Note: the PDK is modified. The flow below ran on ASAP7 with modified .lib files, in which the cells' delays, pin capacitances and power were randomly rescaled. The results are therefore not those of the original ASAP7. The other PDK files (.lef, .gds, wire RC) are unchanged.

**src/rtl/urng_pair_packer.sv**
```systemverilog
// ============================================================================
// Module   : urng_pair_packer
// Purpose  : Packs pairs of 32-bit URNG words into Box-Muller operands
//            (u0 = 48 bits, u1 = 16 bits) and buffers them in a small FIFO.
// Revision : 1.0 - initial release
// ============================================================================
`default_nettype none

module urng_pair_packer #(
    parameter int DEPTH = 2
) (
    input  logic        clk,
    input  logic        reset,
    input  logic        in_valid,
    input  logic [31:0] in_data,
    output logic        in_ready,
    output logic        out_valid,
    output logic [47:0] out_u0,
    output logic [15:0] out_u1,
    input  logic        out_ready,
    output logic [15:0] drop_count
);

    localparam int c_PTR_W = (DEPTH > 1) ? $clog2(DEPTH) : 1;
    localparam logic [c_PTR_W:0] c_FULL      = (c_PTR_W + 1)'(DEPTH);
    localparam logic [15:0]      c_DROP_MAX  = 16'hFFFF;

    typedef enum logic [0:0] {
        WAIT_A = 1'b0,
        WAIT_B = 1'b1
    } state_t;

    state_t               r_state;
    logic [31:0]          r_a;
    logic [47:0]          r_mem_u0 [DEPTH];
    logic [15:0]          r_mem_u1 [DEPTH];
    logic [c_PTR_W-1:0]   r_wptr;
    logic [c_PTR_W-1:0]   r_rptr;
    logic [c_PTR_W:0]     r_count;
    logic [47:0]          r_u0;
    logic [15:0]          r_u1;
    logic [15:0]          r_drop;

    logic                 w_in_xfer;
    logic                 w_pair;
    logic [47:0]          w_u0;
    logic [15:0]          w_u1;
    logic                 w_zero;
    logic                 w_push;
    logic                 w_drop;
    logic                 w_pop;
    logic [c_PTR_W-1:0]   w_rptr_n;
    logic [c_PTR_W:0]     w_count_n;
    logic                 w_head_new;

    // in_ready depends only on registered state, never on out_ready.
    assign in_ready   = (r_state == WAIT_A) || (r_count < c_FULL);
    assign out_valid  = (r_count != '0);
    assign out_u0     = r_u0;
    assign out_u1     = r_u1;
    assign drop_count = r_drop;

    assign w_in_xfer  = in_valid && in_ready;
    assign w_pair     = w_in_xfer && (r_state == WAIT_B);
    assign w_u0       = {r_a, in_data[31:16]};
    assign w_u1       = in_data[15:0];
    assign w_zero     = (w_u0 == 48'd0);
    assign w_push     = w_pair && !w_zero;
    assign w_drop     = w_pair && w_zero;
    assign w_pop      = out_valid && out_ready;
    assign w_rptr_n   = r_rptr + c_PTR_W'(w_pop);
    // The slot being written this edge becomes the head when it is the next read slot.
    assign w_head_new = w_push && (r_wptr == w_rptr_n);

    always_comb begin
        w_count_n = r_count;
        case ({w_push, w_pop})
            2'b10:   w_count_n = r_count + 1'b1;
            2'b01:   w_count_n = r_count - 1'b1;
            default: w_count_n = r_count;
        endcase
    end

    always_ff @(posedge clk or negedge reset) begin
        if (!reset) begin
            r_state <= WAIT_A;
            r_a     <= '0;
            r_wptr  <= '0;
            r_rptr  <= '0;
            r_count <= '0;
            r_u0    <= '0;
            r_u1    <= '0;
            r_drop  <= '0;
            for (int i = 0; i < DEPTH; i++) begin
                r_mem_u0[i] <= '0;
                r_mem_u1[i] <= '0;
            end
        end else begin
            if (w_in_xfer) begin
                case (r_state)
                    WAIT_A: begin
                        r_a     <= in_data;
                        r_state <= WAIT_B;
                    end
                    default: r_state <= WAIT_A;
                endcase
            end

            if (w_push) begin
                r_mem_u0[r_wptr] <= w_u0;
                r_mem_u1[r_wptr] <= w_u1;
                r_wptr           <= r_wptr + 1'b1;
            end

            if (w_drop && (r_drop != c_DROP_MAX)) begin
                r_drop <= r_drop + 1'b1;
            end

            r_rptr  <= w_rptr_n;
            r_count <= w_count_n;

            // Output registers mirror the next head; they hold when the FIFO drains.
            if (w_count_n != '0) begin
                r_u0 <= w_head_new ? w_u0 : r_mem_u0[w_rptr_n];
                r_u1 <= w_head_new ? w_u1 : r_mem_u1[w_rptr_n];
            end
        end
    end

endmodule

`default_nettype wire

```
**config.mk**
```make
export PLATFORM = asap7
export DESIGN_NAME = urng_pair_packer
export DESIGN_NICKNAME = d
export VERILOG_FILES = /design/src/rtl/urng_pair_packer.sv
export SDC_FILE = /design/constraint.sdc
export NUM_CORES = 1
export LEC_CHECK = 0
export BC_NLDM_LIB_FILES = /design/modified/asap7sc7p5t_AO_RVT_FF_nldm_211120.lib /design/modified/asap7sc7p5t_INVBUF_RVT_FF_nldm_220122.lib /design/modified/asap7sc7p5t_OA_RVT_FF_nldm_211120.lib /design/modified/asap7sc7p5t_SIMPLE_RVT_FF_nldm_211120.lib /design/modified/asap7sc7p5t_SEQ_RVT_FF_nldm_220123.lib
export BUFFER_PORTS_ARGS = -buffer_cell BUFx2_ASAP7_75t_R
export CAP_MARGIN = 30
export CORE_ASPECT_RATIO = 1.1
export CORE_MARGIN = 1
export CORE_UTILIZATION = 55
export CORNER = BC
export CTS_CLUSTER_SIZE = 25
export DETAILED_ROUTE_END_ITERATION = 7
export PLACE_DENSITY = 0.81
export SLEW_MARGIN = 20
export SYNTH_ARGS = -nofsm -noshare
export SYNTH_HDL_FRONTEND = slang
export SYNTH_SLANG_ARGS = --single-unit
```
**constraint.sdc**
```tcl
# times in ps, capacitances in fF
create_clock -name clk -period 410 [get_ports clk]
set_clock_uncertainty 10 [all_clocks]
set_input_delay 20.5 -clock clk [delete_from_list [all_inputs] [get_ports clk]]
set_output_delay 20.5 -clock clk [all_outputs]
set_load 1 [all_outputs]
```
**asap7_excerpts/config.mk**
```make
# From asap7/config.mk (excerpt)
# The design's config.mk overrides what is set with ?=.
export DONT_USE_CELLS          = *x1p*_ASAP7* *xp*_ASAP7*
export DONT_USE_CELLS          += SDF* ICG*
export IO_PLACER_H             ?= M4
export IO_PLACER_V             ?= M5
export PLACE_DENSITY ?= 0.60
export MIN_ROUTING_LAYER       ?= M2
export MIN_CLK_ROUTING_LAYER   ?= M4
export MAX_ROUTING_LAYER       ?= M7
```
**asap7_excerpts/tech.lef**
```lef
# From asap7/lef/asap7_tech_1x_201209.lef (excerpt)
LAYER M2
  TYPE ROUTING ;
  DIRECTION HORIZONTAL ;
  WIDTH 0.018 ;
  PITCH 0.045 0.036 ;
END M2
LAYER M3
  TYPE ROUTING ;
  DIRECTION VERTICAL ;
  PITCH 0.036 ;
  WIDTH 0.018 ;
END M3
LAYER M4
  TYPE ROUTING ;
  DIRECTION HORIZONTAL ;
  PITCH 0.048 ;
  WIDTH 0.024 ;
END M4
LAYER M5
  TYPE ROUTING ;
  DIRECTION VERTICAL ;
  PITCH 0.048 ;
  WIDTH 0.024 ;
END M5
LAYER M6
  TYPE ROUTING ;
  DIRECTION HORIZONTAL ;
  PITCH 0.064 ;
  WIDTH 0.032 ;
END M6
LAYER M7
  TYPE ROUTING ;
  DIRECTION VERTICAL ;
  PITCH 0.064 ;
  WIDTH 0.032 ;
  TYPE ROUTING ;
  DIRECTION VERTICAL ;
END M7
# From asap7/lef/asap7sc7p5t_28_R_1x_220121a.lef (excerpt)
SITE asap7sc7p5t
  CLASS CORE ;
  SIZE 0.054 BY 0.270 ;
END asap7sc7p5t
```
**asap7_excerpts/setRC.tcl**
```tcl
# From asap7/setRC.tcl (excerpt)
# kohm/um and fF/um, for estimates until the routed wires are extracted.
set_layer_rc -layer M2 -resistance 4.62311E-02 -capacitance 1.84542E-01
set_layer_rc -layer M3 -resistance 3.63251E-02 -capacitance 1.53955E-01
set_layer_rc -layer M4 -resistance 2.03083E-02 -capacitance 1.89434E-01
set_layer_rc -layer M5 -resistance 1.93005E-02 -capacitance 1.71593E-01
set_layer_rc -layer M6 -resistance 1.18619E-02 -capacitance 1.76146E-01
set_layer_rc -layer M7 -resistance 1.25311E-02 -capacitance 1.47030E-01
set_wire_rc -signal -resistance 3.23151E-02 -capacitance 1.73323E-01
set_wire_rc -clock -resistance 5.13971E-02 -capacitance 1.44549E-01
```
**asap7_excerpts/modified/cells.lib**
```liberty
/* modified .lib: these are not the original PDK's values */
/* An excerpt, not the whole library; the values are the modified ones that the flow read. It holds,
   for a selection of cell families, the type with the most total area after synthesis (run 1). It
   also covers part of the worst setup path after synthesis (run 1). Some of that path's arcs have
   their delay table, with only the index points near the path's slews and loads. The other tables
   are samples, cut to their first index points. All files have the units and conditions of the
   first. Other cells, attributes and tables are omitted. */
/* /design/modified/asap7sc7p5t_AO_RVT_FF_nldm_211120.lib (modified) */
library (asap7sc7p5t_AO_RVT_FF_nldm_211120) {
  delay_model : table_lookup;
  capacitive_load_unit (1,ff);
  leakage_power_unit : "1pW";
  time_unit : "1ps";
  voltage_unit : "1V";
  nom_voltage : 0.77;
  lu_table_template (delay_template_7x7_x1) {
    variable_1 : input_net_transition;
    variable_2 : total_output_net_capacitance;
  }
  power_lut_template (power_template_7x7_x1) {
    variable_1 : input_transition_time;
    variable_2 : total_output_net_capacitance;
  }
  cell (AO221x1_ASAP7_75t_R) {
    area : 0.1458;
    leakage_power () {
      value : 120.333;
    }
    pin (Y) {
      direction : output;
      function : "(A1 * A2) + (B1 * B2) + (C)";
      max_capacitance : 46.08;
      timing () {
        related_pin : "A1";
        timing_sense : positive_unate;
        timing_type : combinational;
        cell_rise (delay_template_7x7_x1) {
          index_1 ("5, 10");
          index_2 ("0.72, 1.44, 2.88");
          values ( \
            "17.7069, 19.9793, 23.8842", \
            "18.8975, 21.1728, 25.0894" \
          );
        }
      }
      internal_power () {
        related_pin : "C";
        when : "(!A1 * !A2 * !B1 * !B2)";
        rise_power (power_template_7x7_x1) {
          index_1 ("5, 10, 20");
          index_2 ("0.72, 1.44, 2.88");
          values ( \
            "0.0817562, 0.0850311, 0.0886697", \
            "0.0793577, 0.0824795, 0.0853426", \
            "0.0768603, 0.0782542, 0.0812401" \
          );
        }
      }
    }
    pin (A1) {
      direction : input;
      capacitance : 0.64501;
      rise_capacitance : 0.635762;
      fall_capacitance : 0.64501;
    }
    pin (A2) {
      direction : input;
      capacitance : 0.602961;
      rise_capacitance : 0.599463;
      fall_capacitance : 0.602961;
    }
    pin (B1) {
      direction : input;
      capacitance : 0.701635;
      rise_capacitance : 0.701618;
      fall_capacitance : 0.701635;
    }
    pin (B2) {
      direction : input;
      capacitance : 0.661231;
      rise_capacitance : 0.661231;
      fall_capacitance : 0.654989;
    }
    pin (C) {
      direction : input;
      capacitance : 0.657327;
      rise_capacitance : 0.647826;
      fall_capacitance : 0.657327;
    }
  }
}
/* /design/modified/asap7sc7p5t_INVBUF_RVT_FF_nldm_220122.lib (modified) */
library (asap7sc7p5t_INVBUF_RVT_FF_nldm_211120) {
  lu_table_template (delay_template_7x7_x1) {
    variable_1 : input_net_transition;
    variable_2 : total_output_net_capacitance;
  }
  cell (BUFx12f_ASAP7_75t_R) {
    area : 0.26244;
    pin (Y) {
      direction : output;
      function : "A";
      max_capacitance : 368.64;
      timing () {
        related_pin : "A";
        timing_sense : positive_unate;
        timing_type : combinational;
        cell_fall (delay_template_7x7_x1) {
          index_1 ("10, 20");
          index_2 ("5.76, 11.52, 23.04");
          values ( \
            "15.2403, 17.1633, 20.3937", \
            "18.5512, 20.489, 23.7386" \
          );
        }
      }
    }
    pin (A) {
      direction : input;
      capacitance : 2.86193;
      rise_capacitance : 2.86193;
      fall_capacitance : 2.8566;
    }
  }
  cell (BUFx2_ASAP7_75t_R) {
    area : 0.0729;
    leakage_power () {
      value : 146.124;
    }
    pin (Y) {
      direction : output;
      function : "A";
      max_capacitance : 92.16;
    }
    pin (A) {
      direction : input;
      capacitance : 0.634746;
      rise_capacitance : 0.634746;
      fall_capacitance : 0.634377;
    }
  }
  cell (INVx1_ASAP7_75t_R) {
    area : 0.04374;
    leakage_power () {
      value : 58.383;
    }
    pin (Y) {
      direction : output;
      function : "!A";
      max_capacitance : 46.08;
      timing () {
        related_pin : "A";
        timing_sense : negative_unate;
        timing_type : combinational;
        cell_rise (delay_template_7x7_x1) {
          index_1 ("5, 10");
          index_2 ("0.72, 1.44, 2.88");
          values ( \
            "5.19954, 7.1766, 11.048", \
            "6.6792, 8.86013, 12.7141" \
          );
        }
      }
    }
    pin (A) {
      direction : input;
      capacitance : 0.635856;
      rise_capacitance : 0.635821;
      fall_capacitance : 0.635856;
    }
  }
}
/* /design/modified/asap7sc7p5t_OA_RVT_FF_nldm_211120.lib (modified) */
library (asap7sc7p5t_OA_RVT_FF_nldm_211120) {
  lu_table_template (delay_template_7x7_x1) {
    variable_1 : input_net_transition;
    variable_2 : total_output_net_capacitance;
  }
  cell (OA22x2_ASAP7_75t_R) {
    area : 0.1458;
    leakage_power () {
      value : 215.989;
    }
    pin (Y) {
      direction : output;
      function : "(A1 * B1) + (A1 * B2) + (A2 * B1) + (A2 * B2)";
      max_capacitance : 92.16;
      timing () {
        related_pin : "A1";
        timing_sense : positive_unate;
        timing_type : combinational;
        cell_rise (delay_template_7x7_x1) {
          index_1 ("5, 10");
          index_2 ("1.44, 2.88");
          values ( \
            "27.1661, 31.2655", \
            "29.3259, 33.471" \
          );
        }
      }
    }
    pin (A1) {
      direction : input;
      capacitance : 0.836815;
      rise_capacitance : 0.826342;
      fall_capacitance : 0.836815;
    }
    pin (A2) {
      direction : input;
      capacitance : 0.88994;
      rise_capacitance : 0.889525;
      fall_capacitance : 0.88994;
    }
    pin (B1) {
      direction : input;
      capacitance : 0.771588;
      rise_capacitance : 0.771588;
      fall_capacitance : 0.771115;
    }
    pin (B2) {
      direction : input;
      capacitance : 0.846942;
      rise_capacitance : 0.846942;
      fall_capacitance : 0.837921;
    }
  }
}
/* /design/modified/asap7sc7p5t_SIMPLE_RVT_FF_nldm_211120.lib (modified) */
library (asap7sc7p5t_SIMPLE_RVT_FF_nldm_250407) {
  lu_table_template (delay_template_7x7) {
    variable_1 : input_net_transition;
    variable_2 : total_output_net_capacitance;
  }
  power_lut_template (power_template_7x7) {
    variable_1 : input_transition_time;
    variable_2 : total_output_net_capacitance;
  }
  cell (AND2x2_ASAP7_75t_R) {
    area : 0.08748;
    cell_leakage_power : 193.746;
    leakage_power () {
      value : 193.746;
    }
    pin (Y) {
      direction : output;
      function : "(A * B)";
      max_capacitance : 92.16;
      internal_power () {
        related_pin : "B";
        rise_power (power_template_7x7) {
          index_1 ("5, 10, 20");
          index_2 ("1.44, 2.88");
          values ( \
            "0.410007, 0.423698", \
            "0.403807, 0.415775", \
            "0.396005, 0.403407" \
          );
        }
      }
    }
    pin (A) {
      direction : input;
      capacitance : 0.616424;
      rise_capacitance : 0.616424;
      fall_capacitance : 0.604117;
    }
    pin (B) {
      direction : input;
      capacitance : 0.628942;
      rise_capacitance : 0.627992;
      fall_capacitance : 0.628942;
    }
  }
  cell (AND3x2_ASAP7_75t_R) {
    area : 0.10206;
    pin (Y) {
      direction : output;
      function : "(A * B * C)";
      max_capacitance : 92.16;
      timing () {
        related_pin : "C";
        timing_sense : positive_unate;
        timing_type : combinational;
        cell_fall (delay_template_7x7) {
          index_1 ("5, 10, 20");
          index_2 ("1.44, 2.88, 5.76, 11.52");
          values ( \
            "19.3067, 22.4523, 27.9052, 38.017", \
            "21.8274, 24.9741, 30.4365, 40.5676", \
            "26.5282, 29.6789, 35.162, 45.2945" \
          );
        }
      }
    }
    pin (A) {
      direction : input;
      capacitance : 0.712997;
      rise_capacitance : 0.712059;
      fall_capacitance : 0.712997;
    }
    pin (B) {
      direction : input;
      capacitance : 0.667445;
      rise_capacitance : 0.667445;
      fall_capacitance : 0.655472;
    }
    pin (C) {
      direction : input;
      capacitance : 0.703615;
      rise_capacitance : 0.703615;
      fall_capacitance : 0.690707;
    }
  }
  cell (NAND2x1_ASAP7_75t_R) {
    area : 0.08748;
    cell_leakage_power : 102.232;
    leakage_power () {
      value : 102.232;
    }
    pin (Y) {
      direction : output;
      function : "(!A) + (!B)";
      max_capacitance : 46.08;
      timing () {
        related_pin : "A";
        timing_sense : negative_unate;
        timing_type : combinational;
        cell_rise (delay_template_7x7) {
          index_1 ("5, 10, 20");
          index_2 ("0.72, 1.44, 2.88");
          values ( \
            "7.44474, 9.36691, 13.1033", \
            "9.01822, 10.9519, 14.7137", \
            "11.8025, 14.1033, 18.0134" \
          );
        }
      }
    }
    pin (A) {
      direction : input;
      capacitance : 1.39188;
      rise_capacitance : 1.39188;
      fall_capacitance : 1.34845;
    }
    pin (B) {
      direction : input;
      capacitance : 1.39391;
      rise_capacitance : 1.39183;
      fall_capacitance : 1.39391;
    }
  }
  cell (NOR2x1_ASAP7_75t_R) {
    area : 0.08748;
    cell_leakage_power : 83.9474;
    leakage_power () {
      value : 83.9474;
    }
    pin (Y) {
      direction : output;
      function : "(!A * !B)";
      max_capacitance : 46.08;
      timing () {
        related_pin : "A";
        timing_sense : negative_unate;
        timing_type : combinational;
        cell_rise (delay_template_7x7) {
          index_1 ("5, 10");
          index_2 ("0.72, 1.44");
          values ( \
            "7.55087, 9.65316", \
            "8.90717, 11.0766" \
          );
        }
      }
    }
    pin (A) {
      direction : input;
      capacitance : 1.13302;
      rise_capacitance : 1.09486;
      fall_capacitance : 1.13302;
    }
    pin (B) {
      direction : input;
      capacitance : 1.14836;
      rise_capacitance : 1.14836;
      fall_capacitance : 1.14632;
    }
  }
  cell (OR4x1_ASAP7_75t_R) {
    area : 0.10206;
    cell_leakage_power : 71.0217;
    leakage_power () {
      value : 71.0217;
    }
    pin (Y) {
      direction : output;
      function : "(A) + (B) + (C) + (D)";
      max_capacitance : 46.08;
    }
    pin (A) {
      direction : input;
      capacitance : 0.7489;
      rise_capacitance : 0.7489;
      fall_capacitance : 0.747133;
    }
    pin (B) {
      direction : input;
      capacitance : 0.699555;
      rise_capacitance : 0.686444;
      fall_capacitance : 0.699555;
    }
    pin (C) {
      direction : input;
      capacitance : 0.698061;
      rise_capacitance : 0.683619;
      fall_capacitance : 0.698061;
    }
    pin (D) {
      direction : input;
      capacitance : 0.718705;
      rise_capacitance : 0.703004;
      fall_capacitance : 0.718705;
    }
  }
  cell (OR5x1_ASAP7_75t_R) {
    area : 0.11664;
    pin (Y) {
      direction : output;
      function : "(A) + (B) + (C) + (D) + (E)";
      max_capacitance : 46.08;
      timing () {
        related_pin : "D";
        timing_sense : positive_unate;
        timing_type : combinational;
        cell_fall (delay_template_7x7) {
          index_1 ("10, 20, 40");
          index_2 ("1.44, 2.88");
          values ( \
            "57.6057, 66.0415", \
            "60.3169, 68.748", \
            "64.9399, 73.4176" \
          );
        }
      }
    }
    pin (A) {
      direction : input;
      capacitance : 0.646768;
      rise_capacitance : 0.646768;
      fall_capacitance : 0.644597;
    }
    pin (B) {
      direction : input;
      capacitance : 0.595625;
      rise_capacitance : 0.582636;
      fall_capacitance : 0.595625;
    }
    pin (C) {
      direction : input;
      capacitance : 0.59334;
      rise_capacitance : 0.579721;
      fall_capacitance : 0.59334;
    }
    pin (D) {
      direction : input;
      capacitance : 0.593803;
      rise_capacitance : 0.579126;
      fall_capacitance : 0.593803;
    }
    pin (E) {
      direction : input;
      capacitance : 0.64028;
      rise_capacitance : 0.624668;
      fall_capacitance : 0.64028;
    }
  }
  cell (TIEHIx1_ASAP7_75t_R) {
    area : 0.04374;
    cell_leakage_power : 0.873494;
    leakage_power () {
      value : 0.873494;
    }
    pin (H) {
      direction : output;
      function : "1";
    }
  }
  cell (XNOR2x1_ASAP7_75t_R) {
    area : 0.17496;
    cell_leakage_power : 312.628;
    leakage_power () {
      value : 312.628;
    }
    pin (Y) {
      direction : output;
      function : "(A * B) + (!A * !B)";
      max_capacitance : 46.08;
      timing () {
        related_pin : "B";
        timing_sense : non_unate;
        timing_type : combinational;
        cell_rise (delay_template_7x7) {
          index_1 ("10, 20");
          index_2 ("0.72, 1.44");
          values ( \
            "10.0021, 12.2199", \
            "12.0551, 14.644" \
          );
        }
      }
    }
    pin (A) {
      direction : input;
      capacitance : 2.11834;
      rise_capacitance : 2.06209;
      fall_capacitance : 2.11834;
    }
    pin (B) {
      direction : input;
      capacitance : 2.14104;
      rise_capacitance : 2.12304;
      fall_capacitance : 2.14104;
    }
  }
}
/* /design/modified/asap7sc7p5t_SEQ_RVT_FF_nldm_220123.lib (modified) */
library (asap7sc7p5t_SEQ_RVT_FF_nldm_220123) {
  lu_table_template (delay_template_7x7) {
    variable_1 : input_net_transition;
    variable_2 : total_output_net_capacitance;
  }
  power_lut_template (passive_power_template_7x1) {
    variable_1 : input_transition_time;
  }
  cell (DFFASRHQNx1_ASAP7_75t_R) {
    area : 0.37908;
    leakage_power () {
      value : 215.458;
    }
    pin (QN) {
      direction : output;
      function : "IQN";
      max_capacitance : 46.08;
      timing () {
        related_pin : "CLK";
        timing_sense : non_unate;
        timing_type : rising_edge;
        cell_fall (delay_template_7x7) {
          index_1 ("5, 10");
          index_2 ("2.88, 5.76");
          values ( \
            "49.562, 59.7733", \
            "51.1922, 61.4004" \
          );
        }
      }
    }
    pin (CLK) {
      direction : input;
      capacitance : 0.513215;
      rise_capacitance : 0.513215;
      fall_capacitance : 0.513017;
      internal_power () {
        when : "(!D * !RESETN * !SETN * !QN)";
        rise_power (passive_power_template_7x1) {
          index_1 ("5, 10, 20");
          values ( \
            "0.277635, 0.273618, 0.269727" \
          );
        }
      }
    }
    pin (D) {
      direction : input;
      capacitance : 0.635898;
      rise_capacitance : 0.635898;
      fall_capacitance : 0.632921;
    }
    pin (RESETN) {
      direction : input;
      capacitance : 0.818967;
      rise_capacitance : 0.818967;
      fall_capacitance : 0.816309;
    }
    pin (SETN) {
      direction : input;
      capacitance : 1.18775;
      rise_capacitance : 1.18535;
      fall_capacitance : 1.18775;
    }
    ff (IQN,IQNN) {
      clear : "!SETN";
      clocked_on : "CLK";
      next_state : "!D";
      preset : "!RESETN";
    }
  }
}
```
(results with the modified .lib)
==> Word-level counts from Yosys, hierarchy flattened <==
Cells that the tools add are included.
{ "op_classes": {"n_bitwise": 3, "muxes": 16, "magnitude_cmp": 4, "n_reduce_logical": 14, "eq_ne": 4, "addsub": 5} }
{ "ops": {"columns": ["operator", "count"], "rows": [
  ["two-way mux 48 bit", 5],
  ["bitwise mux 96 bit", 1],
  ["two-way mux 16 bit", 5],
  ["demux 48 bit (select 1 bit)", 1],
  ["logical NOT 48 bit", 1],
  ["bitwise mux 32 bit", 1],
  ["adder 16 x 1 -> 16 bit, second input constant", 1],
  ["demux 16 bit (select 1 bit)", 1],
  ["inequality test 16 bit, second input constant", 1],
  ["logical AND 1 bit", 8],
  [">= comparator 2 bit, second input constant", 2],
  ["inverter 1 -> 2 bit", 2],
  ["one-hot mux 2 bit (2 select lines)", 1],
  ["nonzero test 2 bit", 2],
  ["adder 2 x 1 -> 2 bit, second input constant", 1],
  ["== test 2 x 1 -> 1 bit, second input constant", 1],
  ["== test 2 bit, second input constant", 1],
  ["less-than comparator 2 x 1 -> 1 bit, second input constant", 1],
  ["less-than comparator 2 bit, second input constant", 1],
  ["AND reduction 2 bit", 1],
  ["subtractor 2 x 1 -> 2 bit, second input constant", 1],
  ["adder 1 bit", 1],
  ["adder 1 bit, second input constant", 1],
  ["== test 1 bit", 1],
  ["other kinds (4)", 4]
]} }
{ "totals": {"ff_bits": 245, "in_bits": 36, "wordCells": 58} }

==> Longest topological paths before layout <==
Gate-level depths: netlist (run 1).
{ "logic_depth": {"word_depth": 8, "ltp_mapped": 9} }

==> Least setup slack after synthesis (run 1) <==
No wires, ideal clock.
{ "synth_path": {"kind": "register to register", "startpoint": "register r_drop[1], in the netlist drop_count[1]", "endpoint": "register r_drop[1], in the netlist drop_count[1]", "arrival_time_ps": 336.3, "n_path_buf": 1, "slack_ps": 47.0, "path_stages_with_launch": 8, "t_required_ps": 383.3, "setup_ps": 16.7, "cell_sequence": "DFFASRHQNx1 > OR5x1 > OR5x1 > OR4x2 > OR2x6 > BUFx12f > AND3x2 > XNOR2x1"} }
{ "synth_between": {"elab_chain_cells": 2, "elab_cells_between_ends": 3} }
{ "synth_lines": {"columns": ["element", "line", "rtl"], "rows": [
  ["start: declaration", "42", "logic [15:0] r_drop;"],
  ["start signal: assignment", "116", "r_drop <= r_drop + 1'b1;"],
  ["parallel branches: the longest is 2 deep, another holds adder 16 x 1 -> 16 bit", null, null]
]} }
Several ways; the timed one is not identified.
A chain may end at the register's enable or synchronous reset.

==> Final worst setup path (run 1) <==
{ "layout_path": {"startpoint": "register r_a[8]", "endpoint": "register r_mem_u0[66] in the netlist's numbering"} }
{ "layout_between": {"elab_chain_cells": 3} }
{ "layout_lines": {"columns": ["element", "line", "rtl"], "rows": [
  ["start: declaration", "34", "logic [31:0] r_a;"],
  ["start signal: assignment", "102", "r_a <= in_data;"],
  ["logical NOT 48 bit", "67", "assign w_zero = (w_u0 == 48'd0);"],
  ["logical NOT 1 bit", "68", "assign w_push = w_pair && !w_zero;"],
  ["logical AND 1 bit", "68", null],
  ["end signal: indexed assignment", "110", "r_mem_u0[r_wptr] <= w_u0;"],
  ["end: declaration", "35", "logic [47:0] r_mem_u0 [DEPTH];"]
]} }
Every way passes these cells.

==> The excerpt's cells in the synthesized netlist (run 1) <==
{ "synth_cells_by_type": {"columns": ["lib_cell", "count", "total_area_um2"], "rows": [
  ["DFFASRHQNx1", 245, 92.875],
  ["AND2x2", 131, 11.460],
  ["AO221x1", 65, 9.477],
  ["OA22x2", 64, 9.331],
  ["NOR2x1", 106, 9.273],
  ["BUFx2", 90, 6.561],
  ["INVx1", 128, 5.599],
  ["XNOR2x1", 9, 1.575],
  ["NAND2x1", 8, 0.700],
  ["OR4x1", 5, 0.510],
  ["BUFx12f", 1, 0.262],
  ["OR5x1", 2, 0.233],
  ["AND3x2", 2, 0.204],
  ["TIEHIx1", 1, 0.044],
  ["other types (22)", 283, 31.959],
  ["total", 1140, 180.063]
]} }

==> Cell delays on the worst setup path before layout (run 1) <==
No wires, ideal clock.
{ "synth_path_start": {"kind": "register to register", "launch_clk_at_ps": 0.0} }
{ "synth_arcs": {"columns": ["lib_cell", "pins", "edges", "input_transition_ps", "load_cap_fF", "arc_delay_ps"], "rows": [
  ["DFFASRHQNx1", "CLK -> QN", "rise -> fall", 0.0, 4.50, 53.7],
  ["OR5x1", "B -> Y", "fall -> fall", 36.6, 1.23, 59.5],
  ["OR5x1", "D -> Y", "fall -> fall", 23.9, 2.09, 65.0],
  ["OR4x2", "D -> Y", "fall -> fall", 30.9, 2.74, 62.8],
  ["OR2x6", "B -> Y", "fall -> fall", 25.9, 5.55, 40.9],
  ["BUFx12f", "A -> Y", "fall -> fall", 18.4, 7.50, 18.6],
  ["AND3x2", "C -> Y", "fall -> fall", 8.4, 3.27, 24.9],
  ["XNOR2x1", "B -> Y", "fall -> rise", 16.1, 0.64, 11.0]
]} }
{ "synth_path_end": {"arrival_time_ps": 336.3, "t_required_ps": 383.3, "slack_ps": 47.0} }

(results with the modified .lib)
==> flow_summary.ini, run 1 <==
[layout]
register_area_um2 = 92.87
design_area_um2 = 222.9
final-instance-count-excl-fill = 1828
filler_cell_count = 1499
flow.area_growth_from_synthesis_pct = 23.77
multiInputGateArea_um2 = 74.55
diodes = 0
finalNetCount = 1706
drive_gt1_frac = 0.3734

[place]
post_dp_cell_area_um2 = 200.7
placedCellCount = 1585
port_buffers = 117
place.gp.congestion = 0.5631
hpwl_um = 2584

[floorplan]
die_area_um2 = 403.8
floorplan.die.width_um = 19.25
floorplan.core_area_um2 = 319.9
core.rowCount = 69
dieHeight_um = 20.98
floorplan.initialDensity = 0.5628
io-pin-count = 118

[logic_synthesis]
share_of_the_synthesized_netlist_area_taken_by_xor_and_xnor_gates = 0.01498
synth_area_per_cell_um2 = 0.1579
mappedNetlistArea_um2 = 180.1
dominant_combinational_cell_family_by_area_after_synthesis = compound AO/OA/AOI/OAI gates
yosysSeqAreaShare = 0.5158
yosys.cell_types.count = 36
postSynthCellCount = 1140
ys_seq_elements = 245
yosys_warnings = 1
yosys.area_share.adder = 0
synth_ff_type = DFFASRHQNx1_ASAP7_75t_R
synth_async_sr_flop_share = 1.000
post_synth_and_or_nand_nor_area_fraction = 0.1450
synth_compound_area_frac = 0.2535

[critical_path]
arrival_ps = 448
timing.setup.critical_path_class = reg2reg
timing.critical_path.slowest_cell_delay_ps = 62
timing.critical_path.cells = AND4x1, AND4x1, NAND3x1, OA211x2, BUFx6f, AND2x2, AOI21x1
required_ps = 467
crit_slowest_cell = DFFASRHQNx1_ASAP7_75t_R
critical_path_peak_fanout = 60
critPathLaunchType = flop
critical_path.endpoint_type = flop
critPathMostFrequentCell = AND4x1_ASAP7_75t_R

[cts]
ctsRootBufferMaster = BUFx4_ASAP7_75t_R
clkSlewWorstSetupHoldPaths_ps = 15
cts-buffers-inserted = 26
clock_tree_from_tritoncts = built
htreeDepth = 1
clock_latency_on_the_worst_skew_pair_ps = 83
resized_after_cts = 0
cts_buffer_depth = 3
cts_sinks = 245

[global_route]
first_global_vias = 12380
grt_overflow = 0
grt_start_max_net_pins = 66
grt_pass1_wl_um = 6758
grt_resource_usage_total = 0.1308

[routing]
num_vias = 13570
routed_wirelength_um = 4382
detail_route.first_pass.iterations = 4
post-route-drc-count = 0
route.antenna.remaining_nets = 0
viasPerCell = 7.424
detailedRoute.firstIterationViolations = 498
post_drt_wl_per_cell_um = 2.397

[timing]
finalHoldWorstSlack_ps = 4.313
maxSlewViolCount = 0
achievable-frequency_mhz = 2559
grt_setup_unrepaired = no
worst_slew_margin_rel = 0.4693
timing_worst_slew_pin_value_ps = 169.8
final_period_minus_worst_setup_slack_ps = 390.8
number_of_endpoints_failing_setup_at_the_final_stage = 0
hold_viol_final = 0
period_share = 0.9531
tns_ps = 0

[outcome]
run_status = finished clean

[worst_hold_path]
hp-class = in2reg

[power]
power_leakage_nw = 166.0
ir_drop_mv = 8.602
areal_power_density_over_the_cells_nw_per_um2 = 22890

[job]
max_cap_viol_count = 0
==> layer usage <==
layer,vias up,GRT usage,wire (um)
M1,4716,-,-
M2,7475,0.2982,1360
M3,1224,0.2816,2273
M4,156,0.02908,591
M5,0,0.03002,156
M6,0,0,0
M7,-,0,0
==> cell type report <==
| type | instances | area share |
|---|---|---|
| tap | 138 | 0.01806 |
| multi-input combinational | 672 | 0.3345 |
| sequential | 245 | 0.4167 |
| timing repair buffer | 351 | 0.1235 |
| clock buffer | 47 | 0.03337 |
| tie | 245 | 0.04809 |
| inverter | 129 | 0.02538 |
| clock inverter | 1 | 0.0003925 |
==> layout by cell type, fill, tap and decap left out, types with 3 or more instances in the layout <==
master	netlist	routed
AND2x2_ASAP7_75t_R	131	131
BUFx12_ASAP7_75t_R	0	6
XNOR2x1_ASAP7_75t_R	9	9
OA21x2_ASAP7_75t_R	7	7
BUFx6f_ASAP7_75t_R	0	15
OR4x1_ASAP7_75t_R	5	5
NOR2x1_ASAP7_75t_R	106	105
OA211x2_ASAP7_75t_R	5	5
AND3x1_ASAP7_75t_R	8	8
BUFx2_ASAP7_75t_R	90	318
XNOR2x2_ASAP7_75t_R	7	7
DFFASRHQNx1_ASAP7_75t_R	245	245
OA22x2_ASAP7_75t_R	64	64
AOI21x1_ASAP7_75t_R	64	64
NAND2x1_ASAP7_75t_R	8	8
AO221x1_ASAP7_75t_R	65	65
AO21x1_ASAP7_75t_R	96	96
BUFx4_ASAP7_75t_R	0	3
AND4x2_ASAP7_75t_R	7	7
OR3x1_ASAP7_75t_R	3	3
BUFx3_ASAP7_75t_R	1	24
AOI22x1_ASAP7_75t_R	64	64
BUFx8_ASAP7_75t_R	0	29
INVx1_ASAP7_75t_R	128	128
TIEHIx1_ASAP7_75t_R	1	245
AND4x1_ASAP7_75t_R	7	7
==> where the power goes <==
group          internal (mW)  switching [mW]
combinational           1.08            1.44
clock                  0.519           0.328
sequential              1.29           0.442
total                   2.89            2.21
==> through the flow <==
stage | util | setup WS, ps | power, mW
finish | 0.6966 | 19.23 | 5.101
CTS | 0.6946 | 27.68 | 5.051
global route | 0.6966 | 6.271 | 5.240
detailed placement | 0.6273 | 32.45 | 4.092
floorplan | - | 47.02 | 3.643
global placement | 0.6273 | 35.91 | 4.060
==> critical path: cells and delay by family, from the launching register on <==
kind            cells  cell delay [ps]
flops               1               62
buf+inv             1               28
simple gates        4              165
compound gates      2               59
==> final timing paths <==
check	startpoint	endpoint	slack (ps)	depth (start not counted)
min in group asynchronous	reset	drop_count[13]$_DFFE_PN0P_	9	6
worst max-delay path	r_a[8]$_DFFE_PN0P_	r_mem_u0[66]$_DFFE_PN0P_	19	7
worst min register to register	out_u0[36]$_DFFE_PN0P_	out_u0[36]$_DFFE_PN0P_	30	1
worst min-delay path	in_data[17]	r_mem_u0[49]$_DFFE_PN0P_	4	6
max in group asynchronous	reset	r_mem_u0[41]$_DFFE_PN0P_	295	8
worst max register to register	r_a[8]$_DFFE_PN0P_	r_mem_u0[66]$_DFFE_PN0P_	19	7
==> cells by family (layout without fill, tap and decap cells) <==
logic type / count (synthesis) / after routing
DFF: 245 / 245
and+or+nand+nor: 289 / 289
buffers and inverters: 222 / 528
AOI/OAI and AO/OA: 367 / 367
other: 1 / 245
xor gates and xnor gates: 16 / 16
==> timing repair <==
action	CTS	global route
setup buffers	0	0
hold endpoints to repair	200	15
hold buffers	192	1
==> registers in the layout, summed over array words and instances, names as in the netlist <==
| name | cells |
|---|---|
| out_u0 | 48 |
| r_mem_u0 | 96 |
| r_state | 1 |
| r_wptr | 1 |
| drop_count | 16 |
| out_u1 | 16 |
| r_mem_u1 | 32 |
| r_rptr | 1 |
| r_count | 2 |
| r_a | 32 |
==> Yosys cell counts (9+ instances only) <==
| library cell | count | area [um2] |
|---|---|---|
| AND2x2_ASAP7_75t_R | 131 | 11.46 |
| AO21x1_ASAP7_75t_R | 96 | 8.398 |
| AO221x1_ASAP7_75t_R | 65 | 9.477 |
| AOI21x1_ASAP7_75t_R | 64 | 7.465 |
| AOI22x1_ASAP7_75t_R | 64 | 9.331 |
| BUFx2_ASAP7_75t_R | 90 | 6.561 |
| DFFASRHQNx1_ASAP7_75t_R | 245 | 92.87 |
| INVx1_ASAP7_75t_R | 128 | 5.599 |
| NOR2x1_ASAP7_75t_R | 106 | 9.273 |
| OA22x2_ASAP7_75t_R | 64 | 9.331 |
| XNOR2x1_ASAP7_75t_R | 9 | 1.575 |
No activity file was read; power rests on OpenSTA's default activity.
==> run 2: changes to the inputs <==
Settings changed: CORE_UTILIZATION 55 to 25, PLACE_DENSITY 0.81 to 0.47.
(results with the modified .lib)
==> run 2 against run 1 <==
- clock power is 11% lower
- total power is 1.2% higher
- count of clock-buffer cells in the layout is 26 lower
- core utilization is 38 points lower
- sequential share of layout area is 0.72 points lower
- fmax is 2.1% lower
- non-clock buffer count is 4 higher
- global-route usage is 5.9 points lower
- via count is 2.1% lower
- largest cell class unchanged
- flip-flop and latch count stayed put
- die area is 110% higher
- routed wire length is 15% higher
==> flow_summary.ini, run 2 (synthesis gave the netlist of run 1 again) <==
[critical_path]
critical_path_peak_fanout = 57
timing.setup.critical_path_class = reg2reg
crit_slowest_cell = OA22x2_ASAP7_75t_R
timing.critical_path.slowest_cell_delay_ps = 68
arrival_ps = 441
worst_r2r_endpoint = out_u0[44]$_DFFE_PN0P_
critical_path.endpoint_type = flop
critPathLaunchType = flop
r2r-start = r_a[5]$_DFFE_PN0P_
worstSetupStartpoint = r_a[5]$_DFFE_PN0P_
timing.critical_path.cells = AND4x1, AND5x1, NAND3x1, OA21x2, BUFx24, OA22x2, AOI22x1
r2r_cells = 7
r2r_setup_slack_ps = 11
required_ps = 452

[routing]
detail_route.first_pass.iterations = 4
route.antenna.remaining_nets = 0
routed_wirelength_um = 5035
num_vias = 13290
wirelength_m2_um = 2089
detailedRoute.firstIterationViolations = 330
viasPerCell = 6.893
m4WireLength_um = 334
post-route-drc-count = 0
wl_m3_um = 2518
post_drt_wl_per_cell_um = 2.612

[cts]
cts_buffer_depth = 3
clock_latency_on_the_worst_skew_pair_ps = 73
cts-buffers-inserted = 15
resized_after_cts = 0
ctsRootBufferMaster = BUFx8_ASAP7_75t_R
htreeDepth = 1
clkSlewWorstSetupHoldPaths_ps = 18
clock_tree_from_tritoncts = built
cts_sinks = 245

[floorplan]
core.rowCount = 103
dieHeight_um = 30.15
floorplan.die.width_um = 27.59
floorplan.initialDensity = 0.2535
io-pin-count = 118
floorplan.core_area_um2 = 710.3
die_area_um2 = 831.7

[place]
port_buffers = 117
post_dp_cell_area_um2 = 207.1
preCtsSetupSlack_ps = 28.75
hpwl_um = 3285
placedCellCount = 1723
place.gp.congestion = 0.5468

[timing]
hold_viol_final = 0
tns_ps = 0
finalHoldWorstSlack_ps = 2.562
period_share = 0.9733
final_period_minus_worst_setup_slack_ps = 399.0
postLayoutSetupSlackWorst_ps = 10.96
worst_slew_margin_rel = 0.3727
maxSlewViolCount = 0
achievable-frequency_mhz = 2506
timing_worst_slew_pin_value_ps = 200.7
number_of_endpoints_failing_setup_at_the_final_stage = 0

[power]
areal_power_density_over_the_cells_nw_per_um2 = 22760
ir_drop_mv = 6.888
power_leakage_nw = 169.0
post-layout-total-power_mw = 5.161

[layout]
mostFrequentLayoutCell = BUFx2_ASAP7_75t_R
leading_cell_types_in_the_layout_fill_and_taps_excluded = BUFx2_ASAP7_75t_R (274), DFFASRHQNx1_ASAP7_75t_R (245), TIEHIx1_ASAP7_75t_R (245)
largest_reg_flops = 96
design_area_um2 = 226.7
flow.area_growth_from_synthesis_pct = 25.93
diodes = 0
top_register = r_mem_u0
final_core_util = 0.3192
finalNetCount = 1699
drive_gt1_frac = 0.3665
final-instance-count-excl-fill = 1928

[global_route]
grt_overflow = 0
grt_pass1_wl_um = 7482
first_global_vias = 11990
grt_resource_usage_total = 0.07201
grt_start_max_net_pins = 58

[job]
max_cap_viol_count = 0

[worst_hold_path]
cells_on_worst_hold_path = 5
hold_path.startpoint = in_data[20]
hold_end = r_a[20]$_DFFE_PN0P_
hp-class = in2reg

[outcome]
run_status = finished clean
## run 2: cell types whose count changed in the layout (fill, tap and decap cells not counted), sizes merged
cell / before / now
CKINVDC: 0 / 2
BUF: 398 / 376
## run 2: timing repair
item                                    CTS  global route
setup buffers                             0            25
hold buffers                            156             0
endpoints found under the hold margin   199             0
endpoints found under the setup margin    0            63
## run 2: area by class of cell
cell class / instances / area, um2
multi-input combinational: 672 / 74.68
tie: 245 / 10.72
clock inverter: 3 / 0.7436
fill: 3439 / 483.6
clock buffer: 21 / 5.336
tap: 258 / 7.523
timing repair buffer: 355 / 29.22
inverter: 129 / 5.657
sequential: 245 / 92.87
## run 2: how the worst max path moves through the flow
stage                                            end  slack, ps  depth (start not counted)
after floorplan            drop_count[1]$_DFFE_PN0P_         47                          7
after global placement         out_u1[5]$_DFFE_PN0P_         25                          9
after detailed placement       out_u0[0]$_DFFE_PN0P_         29                          9
after CTS                 drop_count[11]$_DFFE_PN0P_         28                          6
after global routing           out_u1[4]$_DFFE_PN0P_       -0.6                          8
final                         out_u0[44]$_DFFE_PN0P_         11                          7
## run 2: per-layer routing
metal,global-route usage,vias to the layer above,share of wire
M1,-,4690,-
M2,0.1777,7888,0.41
M3,0.1498,622,0.50
M4,0.01136,86,0.066
M5,0.01059,3,0.018
M6,0,0,0
M7,0,-,0
## run 2: worst max-delay path: cells and delay by family, from the launching register on
kind,cells,cell delay (ps)
buffers and inverters,1,27
AND/OR/NAND/NOR,3,105
AO/OA/AOI/OAI,3,118
flip-flops,1,53
## run 2: where the power goes
group | total, mW | internal [mW] | switching [mW]
clock network | 0.754 | 0.411 | 0.344
registers | 1.68 | 1.29 | 0.390
logic | 2.73 | 1.19 | 1.54
total | 5.16 | 2.89 | 2.27
